--- src/rtl/boot_loader_writer.sv ---
// Loads a framed UART byte stream into instruction BRAM as little-endian words.
// Frame: LEN_LO, LEN_HI, 4*N data bytes, CSUM (mod-256 sum of data bytes).
module boot_loader_writer #(
  parameter int ADDR_WIDTH = 9,
  parameter int MAX_WORDS  = 512
) (
  input  logic                  i_clk,
  input  logic                  i_rst_n,
  input  logic                  i_start,
  input  logic [7:0]            i_rx_data,
  input  logic                  i_rx_valid,
  output logic                  o_rx_ready,
  output logic [ADDR_WIDTH-1:0] o_mem_addr,
  output logic [31:0]           o_mem_data,
  output logic [3:0]            o_mem_we,
  output logic                  o_busy,
  output logic                  o_done,
  output logic                  o_error,
  output logic [15:0]           o_word_count
);

  typedef enum logic [2:0] {
    IDLE, LEN0, LEN1, DATA, WRITE, CSUM, DONE, ERR
  } state_t;

  localparam logic [15:0] MAXW = 16'(MAX_WORDS);

  state_t      state;
  state_t      state_n;
  logic [1:0]  lane;
  logic [15:0] len;
  logic [15:0] len_n;
  logic [7:0]  sum;
  logic [23:0] word;
  logic        acc;
  logic        arm;

  assign acc   = i_rx_valid && o_rx_ready;
  assign len_n = {i_rx_data, len[7:0]};
  assign arm   = i_start &&
                 (state == IDLE || state == DONE || state == ERR);

  always_comb begin
    state_n = state;
    unique case (state)
      IDLE:  if (i_start) state_n = LEN0;
      LEN0:  if (acc) state_n = LEN1;
      LEN1: begin
        if (acc) begin
          if (len_n > MAXW)        state_n = ERR;
          else if (len_n == 16'd0) state_n = CSUM;
          else                     state_n = DATA;
        end
      end
      DATA:  if (acc && lane == 2'd3) state_n = WRITE;
      WRITE: begin
        if (o_word_count + 16'd1 == len) state_n = CSUM;
        else                             state_n = DATA;
      end
      CSUM: begin
        if (acc) state_n = (sum == i_rx_data) ? DONE : ERR;
      end
      DONE:  if (i_start) state_n = LEN0;
      ERR:   if (i_start) state_n = LEN0;
      default: state_n = IDLE;
    endcase
  end

  // Outputs are registered from the next state so they line up with it.
  always_ff @(posedge i_clk or negedge i_rst_n) begin
    if (!i_rst_n) begin
      state        <= IDLE;
      lane         <= '0;
      len          <= '0;
      sum          <= '0;
      word         <= '0;
      o_rx_ready   <= 1'b0;
      o_busy       <= 1'b0;
      o_done       <= 1'b0;
      o_error      <= 1'b0;
      o_mem_we     <= '0;
      o_mem_addr   <= '0;
      o_mem_data   <= '0;
      o_word_count <= '0;
    end else begin
      state      <= state_n;
      o_rx_ready <= state_n inside {LEN0, LEN1, DATA, CSUM};
      o_busy     <= state_n inside {LEN0, LEN1, DATA, WRITE, CSUM};
      o_done     <= state_n == DONE;
      o_error    <= state_n == ERR;
      o_mem_we   <= 4'h0;
      if (arm) begin
        lane         <= '0;
        len          <= '0;
        sum          <= '0;
        o_word_count <= '0;
      end
      if (acc) begin
        unique case (state)
          LEN0: len[7:0]  <= i_rx_data;
          LEN1: len[15:8] <= i_rx_data;
          DATA: begin
            sum  <= sum + i_rx_data;
            lane <= lane + 2'd1;
            unique case (lane)
              2'd0: word[7:0]   <= i_rx_data;
              2'd1: word[15:8]  <= i_rx_data;
              2'd2: word[23:16] <= i_rx_data;
              2'd3: begin
                o_mem_we   <= 4'hF;
                o_mem_addr <= ADDR_WIDTH'(o_word_count);
                o_mem_data <= {i_rx_data, word};
              end
              default: ;
            endcase
          end
          default: ;
        endcase
      end
      if (state == WRITE) o_word_count <= o_word_count + 16'd1;
    end
  end

endmodule

--- config.mk ---
export PLATFORM = ihp-sg13g2
export DESIGN_NAME = boot_loader_writer
export DESIGN_NICKNAME = d
export VERILOG_FILES = /design/src/rtl/boot_loader_writer.sv
export SDC_FILE = /design/constraint.sdc
export NUM_CORES = 1
export LEC_CHECK = 0
export BUFFER_PORTS_ARGS = -buffer_cell sg13g2_buf_4
export CELL_PAD_IN_SITES_DETAIL_PLACEMENT = 0
export CELL_PAD_IN_SITES_GLOBAL_PLACEMENT = 1
export CORE_UTILIZATION = 47
export CTS_CLUSTER_SIZE = 6
export DETAILED_ROUTE_END_ITERATION = 12
export PLACE_DENSITY = 0.87
export SLEW_MARGIN = 20
export SYNTH_ARGS = -nofsm -noshare
export SYNTH_HDL_FRONTEND = slang
export SYNTH_SLANG_ARGS = --single-unit
--- constraint.sdc ---
create_clock -name i_clk -period 1.95 [get_ports i_clk]
set_clock_uncertainty 0.05 [all_clocks]
set_input_delay 0.39 -clock i_clk [delete_from_list [all_inputs] [get_ports i_clk]]
set_output_delay 0.39 -clock i_clk [all_outputs]
set_load 0.02 [all_outputs]
==> impl_metrics.json, run 1 <==
{
  "die_w_um": 185.0,
  "grt_usage_pct": 8.716,
  "cp.required_ns": 2.14,
  "critical_path.max_fanout": 6,
  "route.metal3.wl_mm": 9.662,
  "finalSetupViolCount": 0,
  "ant_nets": 0,
  "grt_pass1_vias": 5019,
  "grt-ovfl-total": 0,
  "hold_viol": 0,
  "drv_fanout": 1,
  "cp.arrival_ns": 1.99,
  "timing.hold.ws_ns": 0.1785,
  "ios": 77,
  "syn_area_per_cell_um2": 18.65,
  "synth_area_um2": 10570,
  "drc": 0,
  "slew_violations": 0,
  "yosys-top-cells-area": "dfrbpq_1 (53%), mux2_1 (13%), o21ai_1 (4.1%), a21oi_1 (2.5%), nand3_1 (2.5%)",
  "area_delta_synth_final_pct": 26.53,
  "clk_pin_slew_ns": 0.02,
  "ir_worst_vdd_v": 0.02979,
  "insertion_delay_ns": 0.37,
  "n_antenna_cell": 0,
  "gp_congestion": 0.5180,
  "cts_hold_buffers": 0,
  "worst_slew_pin_slew_ns": 0.3707,
  "violations": "fanout limit",
  "wl_metal2_mm": 10.88,
  "criticalPathCategory": "reg2reg",
  "powerDensity_nw_per_um2": 766.5,
  "tns_ns": 0,
  "tap_cells": 0,
  "numCtsBuffers": 49,
  "ctsHtreeMaxLevel": 5,
  "finalNetCount": 732,
  "endpoint_kind": "flop",
  "min_period_ns": 1.799,
  "setup_slack_ns": 0.1510,
  "wl_mm": 21.39,
  "post_cts_resized": 0,
  "drtIter0Drc": 273,
  "start_util_pct": 48.05,
  "first_pass_iters": 4,
  "dp_cells": 667,
  "dieHeight_um": 185.0,
  "rsz0062_at_grt": "false",
  "place_hpwl_mm": 16.06,
  "cts_tree": "done",
  "rows": 39,
  "cts_buffer_depth": 3,
  "ys_types": 31,
  "metal4_length_um": 853,
  "cts_sinks": 115,
  "synth_top_area_share_pct": 53.28,
  "syn-instance-count": 567,
  "ys_ff_latch": 115,
  "hold_path.class": "in2async",
  "cp-start-kind": "flop",
  "slew_headroom_pct": 85.22,
  "port_buffers": 76,
  "core_um2": 22010,
  "fin_cells": 731,
  "cts_root_buffer": "buf_8",
  "cap_violations": 0,
  "via_per_inst": 6.484,
  "leakage_nw": 651.8,
  "grt_max_degree": 17,
  "drive_above_1_share_pct": 18.19,
  "wl_per_cell_um": 29.26,
  "yosysTopAreaCell": "dfrbpq_1",
  "preCtsSetupSlack_ns": 0.08740,
  "status": "finished with violations",
  "period_share_pct": 92.26,
  "antenna_found_initial": 0,
  "synthesis.nets": 579,
  "routed-via-count": 4740,
  "ys_seq_area_share_pct": 53.28,
  "yosys_warnings": 1,
  "fmax_mhz": 555.9,
  "dieArea_um2": 34220,
  "grt_pass1_wl_mm": 34.23
}
## sequential cells by signal, indices dropped and copies added, names as in the netlist
register and flops:
word 24, o_done 1, len 16, o_word_count 16, o_mem_data 32, o_mem_addr 9, lane 2, sum 8
o_error 1, o_rx_ready 1, o_busy 1, o_mem_we 1, state 3
## cells in the final DEF, fill, tap and decap left out
master,n
nand2_2,1
mux2_1,73
dfrbpq_1,115
buf_2,3
nor2b_1,1
nand3_1,29
inv_1,38
nor4_1,9
nor3_1,13
nand4_1,12
nor4_2,1
a221oi_1,4
or2_1,10
buf_8,34
or4_1,9
a21o_1,11
and3_1,4
buf_4,77
nor2_1,28
nand3b_1,2
or3_1,8
buf_16,16
nand2b_1,12
buf_1,71
xnor2_1,17
nor3_2,1
and2_1,6
a22oi_1,8
nand2_1,32
a21oi_1,29
o21ai_1,48
xor2_1,9
## power by group
| part | internal, mW | switching, mW |
|---|---|---|
| Clock | 2.45 | 0.976 |
| Sequential | 4.31 | 0.406 |
| Combinational | 1.06 | 1.05 |
| Total | 7.82 | 2.43 |
## critical path, cell delays in order (launching register included)
cell and delay (ns):
dfrbpq_1 0.23, nand3_1 0.13, buf_4 0.11, nor3_2 0.14, nand3_1 0.21, mux2_1 0.18, or4_1 0.23, o21ai_1 0.20
mux2_1 0.20
## synthesized netlist by cell type
cell type,instances
nor3_2,1
nand3_1,29
nor4_2,1
nand2b_1,12
nor4_1,9
buf_2,10
buf_1,35
nor3_1,13
buf_8,4
nand3b_1,2
a221oi_1,4
and2_1,6
or2_1,10
nand4_1,12
dfrbpq_1,115
o21ai_1,48
or3_1,8
nor2b_1,1
mux2_1,73
a21oi_1,29
nand2_2,1
xor2_1,9
nand2_1,32
and3_1,4
inv_1,25
buf_4,1
a21o_1,11
a22oi_1,8
or4_1,9
nor2_1,28
xnor2_1,17
## kinds of logic after synthesis
logic type	share of synthesized area, %
AND/OR/NAND/NOR	15.75
flip-flops	53.28
AO/OA/AOI/OAI	9.297
buffers and inverters	5.577
multiplexers	12.53
XOR/XNOR	3.569
## final cells by class
type,count,area [µm²]
sequential,115,5634
multi-input combinational,377,4351
clock inverter,13,70.76
inverter,25,136.1
fill,1084,8627
timing repair buffer,152,1684
clock buffer,49,1504
## per-layer routing
| metal | part of all wire [%] | global-route usage, % | up-vias |
|---|---|---|---|
| Metal1 | - | - | 2387 |
| Metal3 | 45 | 14.03 | 127 |
| Metal4 | 4.0 | 0.1970 | 0 |
| Metal5 | 0 | 0 | - |
| Metal2 | 51 | 21.40 | 2226 |
## worst paths after layout
kind                                      start              to  slack [ns]  cells past startpoint
worst max-delay path            o_word_count[1]      o_rx_ready        0.15                      8
worst min-delay path                    i_rst_n  o_mem_data[16]        0.18                      1
worst max register to register  o_word_count[1]      o_rx_ready        0.15                      8
worst min register to register           len[9]          len[9]        0.24                      2
max in group asynchronous               i_rst_n          sum[7]        1.13                      3
min in group i_clk                 i_rx_data[3]          len[3]        0.18                      3
## per-stage QoR
stage	utilization (%)	power [mW]	area, µm²
after floorplan	-	6.020	10570
after global placement	53.54	6.766	11780
after detailed placement	53.54	6.839	11780
after CTS	60.70	10.29	13360
after global routing	60.80	10.71	13380
final	60.80	10.25	13380
## what timing repair did
item,4_1_cts,5_1_grt
endpoints found under the hold margin,0,0
setup buffers,0,2
endpoints found under the setup margin,0,2
Power figures use the tool's default switching activity.
==> inputs of run 2 (changes only) <==
--- a/config.mk
+++ b/config.mk
@@ -8,10 +8,12 @@
 export BUFFER_PORTS_ARGS = -buffer_cell sg13g2_buf_4
 export CELL_PAD_IN_SITES_DETAIL_PLACEMENT = 0
 export CELL_PAD_IN_SITES_GLOBAL_PLACEMENT = 1
-export CORE_UTILIZATION = 47
+export CORE_UTILIZATION = 48
+export CTS_BUF_LIST = sg13g2_buf_4 sg13g2_buf_8
 export CTS_CLUSTER_SIZE = 6
 export DETAILED_ROUTE_END_ITERATION = 12
-export PLACE_DENSITY = 0.87
+export GPL_ROUTABILITY_DRIVEN = 0
+export PLACE_DENSITY = 0.89
 export SLEW_MARGIN = 20
 export SYNTH_ARGS = -nofsm -noshare
 export SYNTH_HDL_FRONTEND = slang
==> run 2 against run 1 <==
  * The flow still finishes with violations (fanout limit)
  * Fmax down 0.25%
  * Worst setup slack worse by 0.0045 ns
  * Routed wire length up 0.31%
  * Global-route usage up 0.083 points
  * Sequential cell count unchanged
  * Register-to-register slack about the same
  * Critical endpoint is now o_busy
  * Non-clock buffer count up 5
  * Combinational power about the same
  * Hold slack better by 0.072 ns
  * Largest power group unchanged
  * Utilization up 0.71 points
  * Sequential share of layout area up 1.0 points
  * Final cell count up 0.68%
==> impl_metrics.json, run 2 (synthesis gave the netlist of run 1 again) <==
{
  "core_um2": 21240,
  "port_buffers": 76,
  "hold_path.class": "reg2reg",
  "r2r_slack_ns": 0.15,
  "criticalPathCategory": "reg2reg",
  "wl_per_cell_um": 29.16,
  "placed_area_um2": 11800,
  "drive_above_1_share_pct": 18.34,
  "cts_tree": "done",
  "cts_root_buffer": "buf_8",
  "die_w_um": 183.4,
  "min_period_ns": 1.804,
  "clk_pin_slew_ns": 0.02,
  "largest_reg_flops": 32,
  "start_util_pct": 49.79,
  "route.metal3.wl_mm": 9.244,
  "antenna_found_initial": 0,
  "period_share_pct": 92.49,
  "grt_pass1_vias": 4891,
  "drc": 0,
  "slew_violations": 0,
  "slew_headroom_pct": 86.74,
  "p_int_mw": 7.230,
  "r2r_cells": 7,
  "n_antenna_cell": 0,
  "status": "finished with violations",
  "critical_path.max_fanout": 3,
  "finalSetupViolCount": 0,
  "numCtsBuffers": 49,
  "routed-via-count": 4801,
  "first_pass_iters": 4,
  "cp.arrival_ns": 1.93,
  "via_per_inst": 6.523,
  "area_delta_synth_final_pct": 23.52,
  "drv_fanout": 1,
  "rows": 38,
  "grt_max_degree": 17,
  "largestRegisters": "o_mem_data: 32 flops, word: 24 flops",
  "tap_cells": 0,
  "wl_metal2_mm": 11.57,
  "cts_sinks": 115,
  "ant_nets": 0,
  "grt_pass1_wl_mm": 33.96,
  "endpoint_kind": "flop",
  "metal4_length_um": 631,
  "finalNetCount": 737,
  "power.total_mw": 9.559,
  "insertion_delay_ns": 0.31,
  "crit_path_end": "o_busy",
  "cp.required_ns": 2.08,
  "rsz0062_at_grt": "false",
  "p_sw_share_pct": 24.36,
  "p_seq_share_pct": 49.3,
  "fmax_mhz": 554.5,
  "leakage_nw": 609.4,
  "powerDensity_nw_per_um2": 731.8,
  "wl_mm": 21.46,
  "mostFrequentLayoutCell": "dfrbpq_1",
  "fillers": 1044,
  "largest_register": "o_mem_data",
  "p_comb_share_pct": 22.3,
  "final_area_um2": 13060,
  "timing.rr.end": "o_busy",
  "drtIter0Drc": 241,
  "final_cell_mix": "dfrbpq_1 (115), buf_4 (78), buf_1 (74)",
  "cap_violations": 0,
  "grt_usage_pct": 8.799,
  "rr_startpoint": "len[4]",
  "ctsHtreeMaxLevel": 5,
  "ios": 77,
  "hold_viol": 0,
  "cp-start-kind": "flop",
  "tns_ns": 0,
  "dieArea_um2": 33640,
  "startpoint": "len[4]",
  "dieHeight_um": 183.4,
  "cts_buffer_depth": 3,
  "clkPwrFrac_pct": 28.5,
  "cts_hold_buffers": 0,
  "violations": "fanout limit",
  "ir_worst_vdd_v": 0.01577,
  "place_hpwl_mm": 15.72,
  "p_switching_mw": 2.329,
  "worstHoldPathCells": 2,
  "grt-ovfl-total": 0,
  "utilization_pct": 61.51,
  "worst_slew_pin_slew_ns": 0.3325
}
## run 2: cell count changes in the layout (fill, tap and decap cells not counted)
| cell | before | now |
|---|---|---|
| buf_4 | 77 | 78 |
| buf_2 | 3 | 5 |
| buf_1 | 71 | 74 |
| buf_8 | 34 | 49 |
| buf_16 | 16 | 0 |
## run 2: power groups by stage
stage          Combinational [mW]  Clock (mW)  Sequential [mW]
2_1_floorplan                1.28           0             4.74
3_3_place_gp                 2.05           0             4.69
3_5_place_dp                 2.10           0             4.73
4_1_cts                      2.13        2.73             4.71
5_1_grt                      2.32        2.87             4.78
6_report                     2.13        2.72             4.71
## run 2: critical path, stage by stage (launching register included)
cell,delay [ns]
dfrbpq_1,0.20
nor4_1,0.27
nand3_1,0.19
or4_1,0.22
a221oi_1,0.20
nand4_1,0.14
o21ai_1,0.21
mux2_1,0.20
## run 2: routing by layer
| layer | vias to the layer above | part of all wire [%] | track usage, % |
|---|---|---|---|
| Metal5 | - | 0.051 | 0 |
| Metal4 | 2 | 2.9 | 0.09351 |
| Metal3 | 124 | 43 | 13.38 |
| Metal2 | 2282 | 54 | 22.76 |
| Metal1 | 2393 | - | - |
## run 2: through the flow
step / instances / setup WS [ns] / hold WS [ns]
floorplan: 567 / 0.1504 / 0.2248
global placement: 671 / 0.06490 / 0.2384
detailed placement: 671 / 0.03780 / 0.2429
CTS: 733 / 0.1165 / 0.2370
global route: 736 / 0.02358 / 0.2199
finish: 736 / 0.1465 / 0.2501
## run 2: area by class of cell
cell class                      count  area (µm²)  share of cell area, %
Timing Repair Buffer              157        1715                  13.13
Multi-Input combinational cell    377        4351                  33.31
Clock inverter                     13       70.76                 0.5417
Sequential cell                   115        5634                  43.13
Clock buffer                       49        1156                  8.848
Inverter                           25       136.1                  1.042
## run 2: what timing repair did
item	CTS	global route
gates resized for setup	0	0
setup buffers	0	3
endpoints found under the setup margin	0	2
## run 2: worst min path at each step
stage / startpoint / end
CTS: i_rx_data[7] / word[7]
detailed placement: len[8] / len[8]
floorplan: len[11] / len[11]
global placement: len[8] / len[8]
global route: i_rx_data[7] / word[7]
finish: len[8] / len[8]
==> inputs of run 3 (changes only) <==
--- a/config.mk
+++ b/config.mk
@@ -14,6 +14,7 @@
 export DETAILED_ROUTE_END_ITERATION = 12
 export GPL_ROUTABILITY_DRIVEN = 0
 export PLACE_DENSITY = 0.89
+export SETUP_SLACK_MARGIN = 0.5
 export SLEW_MARGIN = 20
 export SYNTH_ARGS = -nofsm -noshare
 export SYNTH_HDL_FRONTEND = slang
==> run 3 against run 2 <==
  * The run still ends with fanout limit unresolved
  * First-iteration DRC count rose by 27%
  * Non-clock buffer count increased by 31
  * Combinational power up 7%
  * Global-route usage shrank 0.10 points
  * Via count up 2.1%
  * Cell area increased by 3.8%
  * Sequential share of layout area is 1.4 points lower
  * Count of clock-buffer cells in the layout is the same
  * Sequential power about the same
  * Hold slack better by 0.0061 ns
  * Final cell count grew 4.3%
  * Utilization up 2.3 points
  * Largest cell class unchanged
==> impl_metrics.json, run 3 (synthesis gave the netlist of run 1 again) <==
{
  "area_delta_synth_final_pct": 28.23,
  "slew_violations": 0,
  "cts_buffer_depth": 3,
  "grt_usage_pct": 8.697,
  "rows": 38,
  "final_cell_mix": "dfrbpq_1 (101), buf_1 (83), buf_4 (80)",
  "wl_per_cell_um": 28.01,
  "hold_viol": 0,
  "grt_max_degree": 17,
  "fillers": 994,
  "drv_fanout": 1,
  "numCtsBuffers": 49,
  "port_buffers": 76,
  "period_share_pct": 88.73,
  "rsz0062_at_grt": "true",
  "ctsHtreeMaxLevel": 5,
  "n_antenna_cell": 0,
  "ant_nets": 0,
  "wl_metal2_mm": 11.80,
  "tap_cells": 0,
  "cp.required_ns": 2.07,
  "drc": 0,
  "criticalPathCategory": "reg2reg",
  "routed-via-count": 4903,
  "cts_tree": "done",
  "antenna_found_initial": 0,
  "timing.hold.ws_ns": 0.2562,
  "ios": 77,
  "largest_register": "o_mem_data",
  "power.total_mw": 9.718,
  "drive_above_1_share_pct": 24.87,
  "leakage_nw": 591.3,
  "tns_ns": 0,
  "violations": "fanout limit",
  "largest_reg_flops": 32,
  "grt_pass1_vias": 4944,
  "max_stage_delay_ns": 0.24,
  "grt_pass1_wl_mm": 33.85,
  "path_cells": "nand3_1 -> buf_4 -> buf_1 -> or4_1 -> or4_1 -> nand4_1 -> nand4_1 -> o21ai_1 -> buf_2 -> mux2_1",
  "first_pass_iters": 4,
  "finalNetCount": 768,
  "endpoint_kind": "flop",
  "fmax_mhz": 578.0,
  "cts_hold_buffers": 0,
  "utilization_pct": 63.85,
  "cap_violations": 0,
  "min_period_ns": 1.730,
  "route.metal3.wl_mm": 9.187,
  "cts_root_buffer": "buf_8",
  "metal4_length_um": 528,
  "insertion_delay_ns": 0.30,
  "cp.arrival_ns": 1.86,
  "finalSetupViolCount": 0,
  "slowest_stage": "or4_1",
  "wl_mm": 21.51,
  "status": "finished with violations",
  "dieHeight_um": 183.4,
  "start_util_pct": 49.79,
  "place_hpwl_mm": 15.17,
  "cts_sinks": 115,
  "via_per_inst": 6.384,
  "cp-start-kind": "flop",
  "mostFrequentLayoutCell": "dfrbpq_1",
  "die_w_um": 183.4,
  "drtIter0Drc": 306,
  "grt-ovfl-total": 0,
  "slew_headroom_pct": 84.46,
  "ir_worst_vdd_v": 0.009809,
  "worst_slew_pin_slew_ns": 0.3897,
  "clk_pin_slew_ns": 0.02,
  "powerDensity_nw_per_um2": 716.7,
  "core_um2": 21240,
  "largestRegisters": "o_mem_data: 32 flops, word: 24 flops",
  "dieArea_um2": 33640,
  "hold_path.class": "in2async",
  "critical_path.max_fanout": 4
}
## run 3: per-layer routing
| layer | vias to the layer above | share of wire (%) | global-route usage [%] |
|---|---|---|---|
| Metal1 | 2486 | - | - |
| Metal2 | 2310 | 55 | 22.59 |
| Metal3 | 107 | 43 | 13.22 |
| Metal4 | 0 | 2.5 | 0.01336 |
| Metal5 | - | 0 | 0 |
## run 3: timing repair
action | 4_1_cts | 5_1_grt
resized for setup | 23 | 22
pin swaps | 22 | 19
setup buffers | 23 | 14
endpoints found under the setup margin | 27 | 85
## run 3: worst max-delay path: cells and delay by family (launching register included)
family	cells	cell delay (ns)
mux	1	0.17
compound gates	1	0.13
buf+inv	3	0.31
simple gates	5	0.75
flops	1	0.20
## run 3: area by class of cell
type                       count  area [µm²]  share of cell area, %
clock buffer                  49        1156                  8.524
clock inverter                14       76.20                 0.5620
timing repair buffer         188        2063                  15.21
sequential                   115        5659                  41.74
multi-input combinational    377        4465                  32.93
inverter                      25       139.7                  1.030
## run 3: path summary, 6_finish.rpt
path                                  endpoint            start  slack, ns  cells past startpoint
max in group asynchronous               o_done          i_rst_n       1.03                      3
min in group i_clk                     len[12]          len[12]       0.26                      2
worst min register to register         len[12]          len[12]       0.26                      2
worst min-delay path            o_mem_data[20]          i_rst_n       0.26                      1
worst max register to register          o_busy  o_word_count[2]       0.22                     10
worst max-delay path                    o_busy  o_word_count[2]       0.22                     10
## run 3: per-stage QoR
| stage | setup WS [ns] | cells | cell area [µm²] |
|---|---|---|---|
| final | 0.2198 | 768 | 13560 |
| after floorplan | 0.2044 | 567 | 10800 |
| after detailed placement | 0.07793 | 668 | 11870 |
| after CTS | 0.3104 | 754 | 13390 |
| after global placement | 0.1326 | 668 | 11870 |
| after global routing | 0.1322 | 768 | 13560 |
## run 3: report_power, final
| part | internal (mW) | switching (mW) |
|---|---|---|
| registers | 4.33 | 0.415 |
| clock network | 1.85 | 0.846 |
| logic | 1.16 | 1.11 |
